## src/rtl/riscv_pkg.sv

```systemverilog
// Shared RISC-V core types: datapath widths, ALU encodings, ID/EX bundle.
// Consumed by id_ex_stage and fwd_mux.
package riscv_pkg;

    localparam int WIDTH = 32;
    localparam int RA_W  = 5;

    typedef enum logic [3:0] {
        ALU_ADD = 4'b0000,
        ALU_SUB = 4'b0001,
        ALU_AND = 4'b0010,
        ALU_OR  = 4'b0011,
        ALU_XOR = 4'b0100,
        ALU_SLT = 4'b0101,
        ALU_SRL = 4'b0110,
        ALU_SRA = 4'b0111,
        ALU_SLL = 4'b1000
    } alu_op_e;

    typedef struct packed {
        logic             valid;
        logic [RA_W-1:0]  rs1;
        logic [RA_W-1:0]  rs2;
        logic [RA_W-1:0]  rd;
        logic [WIDTH-1:0] rs1_data;
        logic [WIDTH-1:0] rs2_data;
        logic [WIDTH-1:0] imm;
        alu_op_e          alu_ctrl;
        logic             alusrc;
        logic             reg_write;
        logic             mem_read;
    } id_ex_t;

    function automatic logic addr_hit(
        input logic [RA_W-1:0] a,
        input logic [RA_W-1:0] b
    );
        return (a != '0) && (a == b);
    endfunction

endpackage

```

## src/rtl/fwd_mux.sv

```systemverilog
// Operand bypass select: EX/MEM over MEM/WB over register-file data.
// Bypass is built only when ID_EX_FORWARD_EN is defined.
module fwd_mux
    import riscv_pkg::*;
(
    input  logic [RA_W-1:0]  rs_i,
    input  logic [WIDTH-1:0] reg_data_i,
    input  logic [RA_W-1:0]  mem_rd_i,
    input  logic             mem_reg_write_i,
    input  logic [WIDTH-1:0] mem_result_i,
    input  logic [RA_W-1:0]  wb_rd_i,
    input  logic             wb_reg_write_i,
    input  logic [WIDTH-1:0] wb_result_i,
    output logic [WIDTH-1:0] operand_o
);

`ifdef ID_EX_FORWARD_EN
    always_comb begin
        operand_o = reg_data_i;
        if (mem_reg_write_i && addr_hit(mem_rd_i, rs_i)) begin
            operand_o = mem_result_i;
        end else if (wb_reg_write_i && addr_hit(wb_rd_i, rs_i)) begin
            operand_o = wb_result_i;
        end
    end
`else
    logic unused_bypass;
    assign unused_bypass = ^{rs_i, mem_rd_i, mem_reg_write_i,
                             mem_result_i, wb_rd_i,
                             wb_reg_write_i, wb_result_i};
    assign operand_o = reg_data_i;
`endif

endmodule

```

## src/rtl/id_ex_stage.sv

```systemverilog
// ID/EX pipeline register, load-use detect and ALU operand forwarding.
// ID_EX_FORWARD_EN enables the EX/MEM and MEM/WB bypass network.
module id_ex_stage
    import riscv_pkg::*;
(
    input  logic             clk,
    input  logic             reset,
    input  logic             stall,
    input  logic             flush,
    input  logic             id_valid,
    input  logic [RA_W-1:0]  id_rs1,
    input  logic [RA_W-1:0]  id_rs2,
    input  logic [RA_W-1:0]  id_rd,
    input  logic [WIDTH-1:0] id_rs1_data,
    input  logic [WIDTH-1:0] id_rs2_data,
    input  logic [WIDTH-1:0] id_imm,
    input  logic [3:0]       id_alu_ctrl,
    input  logic             id_alusrc,
    input  logic             id_reg_write,
    input  logic             id_mem_read,
    input  logic [RA_W-1:0]  mem_rd,
    input  logic             mem_reg_write,
    input  logic [WIDTH-1:0] mem_result,
    input  logic [RA_W-1:0]  wb_rd,
    input  logic             wb_reg_write,
    input  logic [WIDTH-1:0] wb_result,
    output logic             ex_valid,
    output logic [WIDTH-1:0] alu_a,
    output logic [WIDTH-1:0] alu_b,
    output logic [3:0]       ex_alu_ctrl,
    output logic [WIDTH-1:0] ex_store_data,
    output logic [RA_W-1:0]  ex_rd,
    output logic             ex_reg_write,
    output logic             ex_mem_read,
    output logic             load_use
);

    id_ex_t           ex_q;
    id_ex_t           ex_d;
    id_ex_t           id_pkt;
    logic             hz_src;
    logic             rs_hit;
    logic [WIDTH-1:0] fwd_rs1;
    logic [WIDTH-1:0] fwd_rs2;

    // Without bypass, any in-flight writer must stall a dependent reader.
`ifdef ID_EX_FORWARD_EN
    assign hz_src = ex_q.mem_read;
`else
    assign hz_src = ex_q.reg_write;
`endif

    assign rs_hit = (id_rs1 == ex_q.rd) || (id_rs2 == ex_q.rd);

    assign load_use = ex_q.valid && hz_src && (ex_q.rd != '0)
                   && id_valid && rs_hit;

    always_comb begin
        id_pkt           = '0;
        id_pkt.valid     = id_valid;
        id_pkt.rs1       = id_rs1;
        id_pkt.rs2       = id_rs2;
        id_pkt.rd        = id_rd;
        id_pkt.rs1_data  = id_rs1_data;
        id_pkt.rs2_data  = id_rs2_data;
        id_pkt.imm       = id_imm;
        id_pkt.alu_ctrl  = alu_op_e'(id_alu_ctrl);
        id_pkt.alusrc    = id_alusrc;
        id_pkt.reg_write = id_reg_write;
        id_pkt.mem_read  = id_mem_read;
    end

    always_comb begin
        ex_d = ex_q;
        if (flush) begin
            ex_d = '0;
        end else if (!stall) begin
            if (load_use) begin
                ex_d = '0;
            end else begin
                ex_d = id_pkt;
            end
        end
    end

    always_ff @(posedge clk or posedge reset) begin
        if (reset) begin
            ex_q <= '0;
        end else begin
            ex_q <= ex_d;
        end
    end

    fwd_mux u_fwd_rs1 (
        .rs_i            (ex_q.rs1),
        .reg_data_i      (ex_q.rs1_data),
        .mem_rd_i        (mem_rd),
        .mem_reg_write_i (mem_reg_write),
        .mem_result_i    (mem_result),
        .wb_rd_i         (wb_rd),
        .wb_reg_write_i  (wb_reg_write),
        .wb_result_i     (wb_result),
        .operand_o       (fwd_rs1)
    );

    fwd_mux u_fwd_rs2 (
        .rs_i            (ex_q.rs2),
        .reg_data_i      (ex_q.rs2_data),
        .mem_rd_i        (mem_rd),
        .mem_reg_write_i (mem_reg_write),
        .mem_result_i    (mem_result),
        .wb_rd_i         (wb_rd),
        .wb_reg_write_i  (wb_reg_write),
        .wb_result_i     (wb_result),
        .operand_o       (fwd_rs2)
    );

    assign alu_a         = fwd_rs1;
    assign alu_b         = ex_q.alusrc ? ex_q.imm : fwd_rs2;
    assign ex_store_data = fwd_rs2;
    assign ex_alu_ctrl   = ex_q.alu_ctrl;
    assign ex_rd         = ex_q.rd;
    assign ex_valid      = ex_q.valid;
    assign ex_reg_write  = ex_q.valid & ex_q.reg_write;
    assign ex_mem_read   = ex_q.valid & ex_q.mem_read;

endmodule

```

## config.mk

```make
export PLATFORM = ihp-sg13g2
export DESIGN_NAME = id_ex_stage
export DESIGN_NICKNAME = d
export VERILOG_FILES = /design/src/rtl/riscv_pkg.sv /design/src/rtl/fwd_mux.sv /design/src/rtl/id_ex_stage.sv
export SDC_FILE = /design/constraint.sdc
export NUM_CORES = 1
export LEC_CHECK = 0
export ABC_AREA = 1
export ABC_CLOCK_PERIOD_IN_PS = 2600
export BUFFER_PORTS_ARGS = -buffer_cell sg13g2_buf_4
export CAP_MARGIN = 20
export CORE_MARGIN = 35
export CORE_UTILIZATION = 30
export DETAILED_ROUTE_END_ITERATION = 12
export PLACE_DENSITY = 0.62
export SLEW_MARGIN = 0
export SYNTH_ARGS = -nofsm -noshare
export SYNTH_HDL_FRONTEND = slang
export SYNTH_SLANG_ARGS = --single-unit
```

## constraint.sdc

```tcl
create_clock -name clk -period 2.6 [get_ports clk]
set_input_delay 0.26 -clock clk [delete_from_list [all_inputs] [get_ports clk]]
set_output_delay 0.26 -clock clk [all_outputs]
set_load 0.03 [all_outputs]
```

==> results.py <==
metrics = {
    "grt": {
        "gr-usage-metal4": 0,
        "overflow": 0,
        "grt_pass1_wl_mm": 44.07,
        "top_usage_layer": "Metal2",
        "grt_pass1_vias": 5415,
        "grtUsagemetal3": 0.09914,
        "grt_util_metal2": 0.1305,
        "grt_max_degree": 17,
        "grt_usage": 0.05672,
        "antenna_found_initial": 0,
    },
    "route": {
        "viasPerCell": 5.107,
        "ant_nets": 0,
        "drc": 0,
        "firstDrtPassIters": 4,
        "drtIter0Drc": 193,
        "wl_per_cell_um": 32.51,
        "totalWireLength_mm": 30.49,
        "via_count": 4790,
    },
    "timing": {
        "slew_viol_final": 0,
        "slew_headroom": 0.8565,
        "clock.fmax_mhz": 572.4,
        "drv_fanout": 1,
        "tightest_slew_ps": 359.7,
        "post-route-period-util": 0.6720,
        "setup_viol": 0,
        "setup_ws_ps": 852.8,
        "hold_violations": 0,
        "rsz0062_at_grt": "no",
        "skew_ps": 2.642,
        "fin_tns_setup_ps": 0,
        "min_period_ps": 1747,
    },
    "final_layout": {
        "final.fill_count": 2412,
        "final_util": 0.3967,
        "fin_nets": 1136,
        "antenna_cells": 0,
        "drive_above_1_share": 0.4851,
        "syn2layout_area_growth_pct": 29.52,
    },
    "synth": {
        "yosysTopAreaCell": "dfrbpq_1",
        "synth_commonest_cells": "nand2_2 (200), nand2_1 (137), dfrbpq_1 (109), nor2b_1 (109), buf_1 (95)",
        "syn_area_mm2": 0.01159,
        "yosysMostFrequentCell": "nand2_2",
        "syn-num-nets": 923,
        "syn_inst": 724,
        "synthTopCellsByArea": "dfrbpq_1 (46%), nand2_2 (19%), nand2_1 (8.6%), nor2b_1 (8.5%), buf_1 (5.9%)",
        "synth_seq_cells": 109,
        "yosysSeqAreaShare": 0.4606,
        "synth_area_per_cell_um2": 16.01,
        "synth_cell_types": 17,
        "yosys_warnings": 1,
        "netlist.area_leader.share": 0.4606,
        "ys.flop_type": "dfrbpq_1",
    },
    "run_status": {
        "violations": "max-fanout violations",
        "status": "complete, but fails checks",
    },
    "min_path": {
        "hold_class": "input port to flip-flop",
    },
    "clock_tree": {
        "clockRootBuffer": "buf_8",
        "clk_pin_slew_ps": 30,
        "clock-sinks": 109,
        "post-cts-setup-buffers": 0,
        "holdBufCountCts": 0,
        "h-tree-depth": 4,
        "clock_path_buffers": 2,
        "cts_buffers": 17,
        "tritoncts": "built",
        "clock_latency_ps": 300,
        "cts_resized": 0,
    },
    "flow_run": {
        "cap_violations": 0,
    },
    "worst_setup_path": {
        "cp_max_fo": 8,
        "worst_ep_required_time_ps": 2340,
        "cp_top_family": "buffers and inverters",
        "critPathMaxStageDelay_ps": 300,
        "crit_buf_inv": 3,
        "worst_path_most_repeated_cell": "buf_1",
        "critPathKind": "flip-flop to output pin",
        "crit_slowest_cell": "dfrbpq_1",
        "path_cells": "buf_1 -> buf_1 -> mux2_1 -> buf_4",
        "start_kind": "flip-flop",
        "crit_path_end_kind": "output pin",
        "arrival_ps": 1490,
    },
    "die": {
        "die_h_um": 266.6,
        "well_tap_count": 0,
        "rows": 51,
        "die_area_mm2": 0.07106,
        "io_pins": 308,
        "start_util": 0.3063,
        "die_w_um": 266.6,
        "core_area_mm2": 0.03785,
    },
    "power_and_ir_drop": {
        "p_switching_mw": 0.8037,
        "clockPowerShare": 0.321,
        "ir_drop_v": 0.01101,
        "power_leakage_nw": 1538,
        "power_density_mw_per_mm2": 293.3,
        "p_int_mw": 3.599,
        "power_frac_comb": 0.130,
        "seq_power_share": 0.549,
        "swShare": 0.1825,
    },
    "placement": {
        "port_buffers": 231,
        "gp_congestion": 0.5679,
        "dp_slack_ps": 1049,
        "dp_hpwl_mm": 26.05,
    },
}
-- final cells by class --
cell class	count	area, um2	share of cell area
clock buffer	17	749.3	0.04991
inverter	6	32.66	0.002175
sequential	109	5340	0.3556
clock inverter	3	16.33	0.001088
timing repair buffer	307	3919	0.2610
multi-input combinational	496	4957	0.3302
-- routing by layer --
layer   vias to the layer above  wire length, um
Metal2                     2136            15800
Metal3                       18            14640
Metal4                        0               59
Metal5                        -                0
Metal1                     2636                -
-- through the flow --
step | instance area (um2) | hold slack [ps] | power (mW) | instances
after floorplan | 11590 | 271.5 | 2.755 | 724
after global placement | 14250 | 282.7 | 3.018 | 918
after detailed placement | 14250 | 288.0 | 3.021 | 918
after CTS | 15010 | 162.0 | 4.461 | 938
after global routing | 15010 | 152.1 | 4.558 | 938
final | 15010 | 188.0 | 4.404 | 938
-- path summary, 6_finish.rpt --
check	end	from	slack, ps	cells after the start
min reg2reg	ex_q[32]	ex_q[32]	290	2
max	alu_b[28]	ex_q[2]	850	4
min in group asynchronous	ex_q[2]	reset	470	3
max in group asynchronous	ex_alu_ctrl[1]	reset	1590	5
min	ex_rd[0]	id_rd[0]	190	4
max reg2reg	ex_q[27]	ex_rd[4]	1170	11
-- flip-flops by register name, summed over array words and instances (netlist names) --
register / count
ex_alu_ctrl: 4
ex_q: 98
ex_rd: 5
ex_valid: 1
hz_src: 1
-- kinds of logic after synthesis --
kind of cell,after synthesis,share of synthesized area
AO/OA/AOI/OAI,1,0.0007826
buffers and inverters,119,0.1118
flip-flops,109,0.4606
AND/OR/NAND/NOR,453,0.3642
multiplexers,32,0.05009
XOR/XNOR,10,0.01252
-- placed cells by master (no fill, tap or decap), types with 2 or more instances in the layout --
cell type | netlist | final
buf_1 | 95 | 71
buf_16 | 11 | 16
buf_2 | 5 | 4
buf_4 | 2 | 232
dfrbpq_1 | 109 | 109
inv_1 | 6 | 9
mux2_1 | 32 | 32
nand2_1 | 137 | 137
nand2_2 | 200 | 200
nor2_1 | 3 | 3
nor2_2 | 2 | 2
nor2b_1 | 109 | 109
xnor2_1 | 6 | 6
xor2_1 | 4 | 4
-- worst register-to-register path, stage delays in order (launching register included) --
cell and delay (ps):
dfrbpq_1 250, xnor2_1 130, nand2_1 80, nor2_2 50, nand2_1 50, nand2_1 50
nand2_2 130, buf_4 160, buf_1 170, buf_1 150, nand2_1 50, nand2_1 50
-- power by group through the flow --
stage | registers, mW | clock network [mW] | logic (mW)
final | 2.42 | 1.42 | 0.572
after global routing | 2.42 | 1.52 | 0.618
after CTS | 2.42 | 1.46 | 0.585
after detailed placement | 2.44 | 0 | 0.584
after global placement | 2.44 | 0 | 0.581
after floorplan | 2.43 | 0 | 0.324
(Power assumes the default switching activity.)
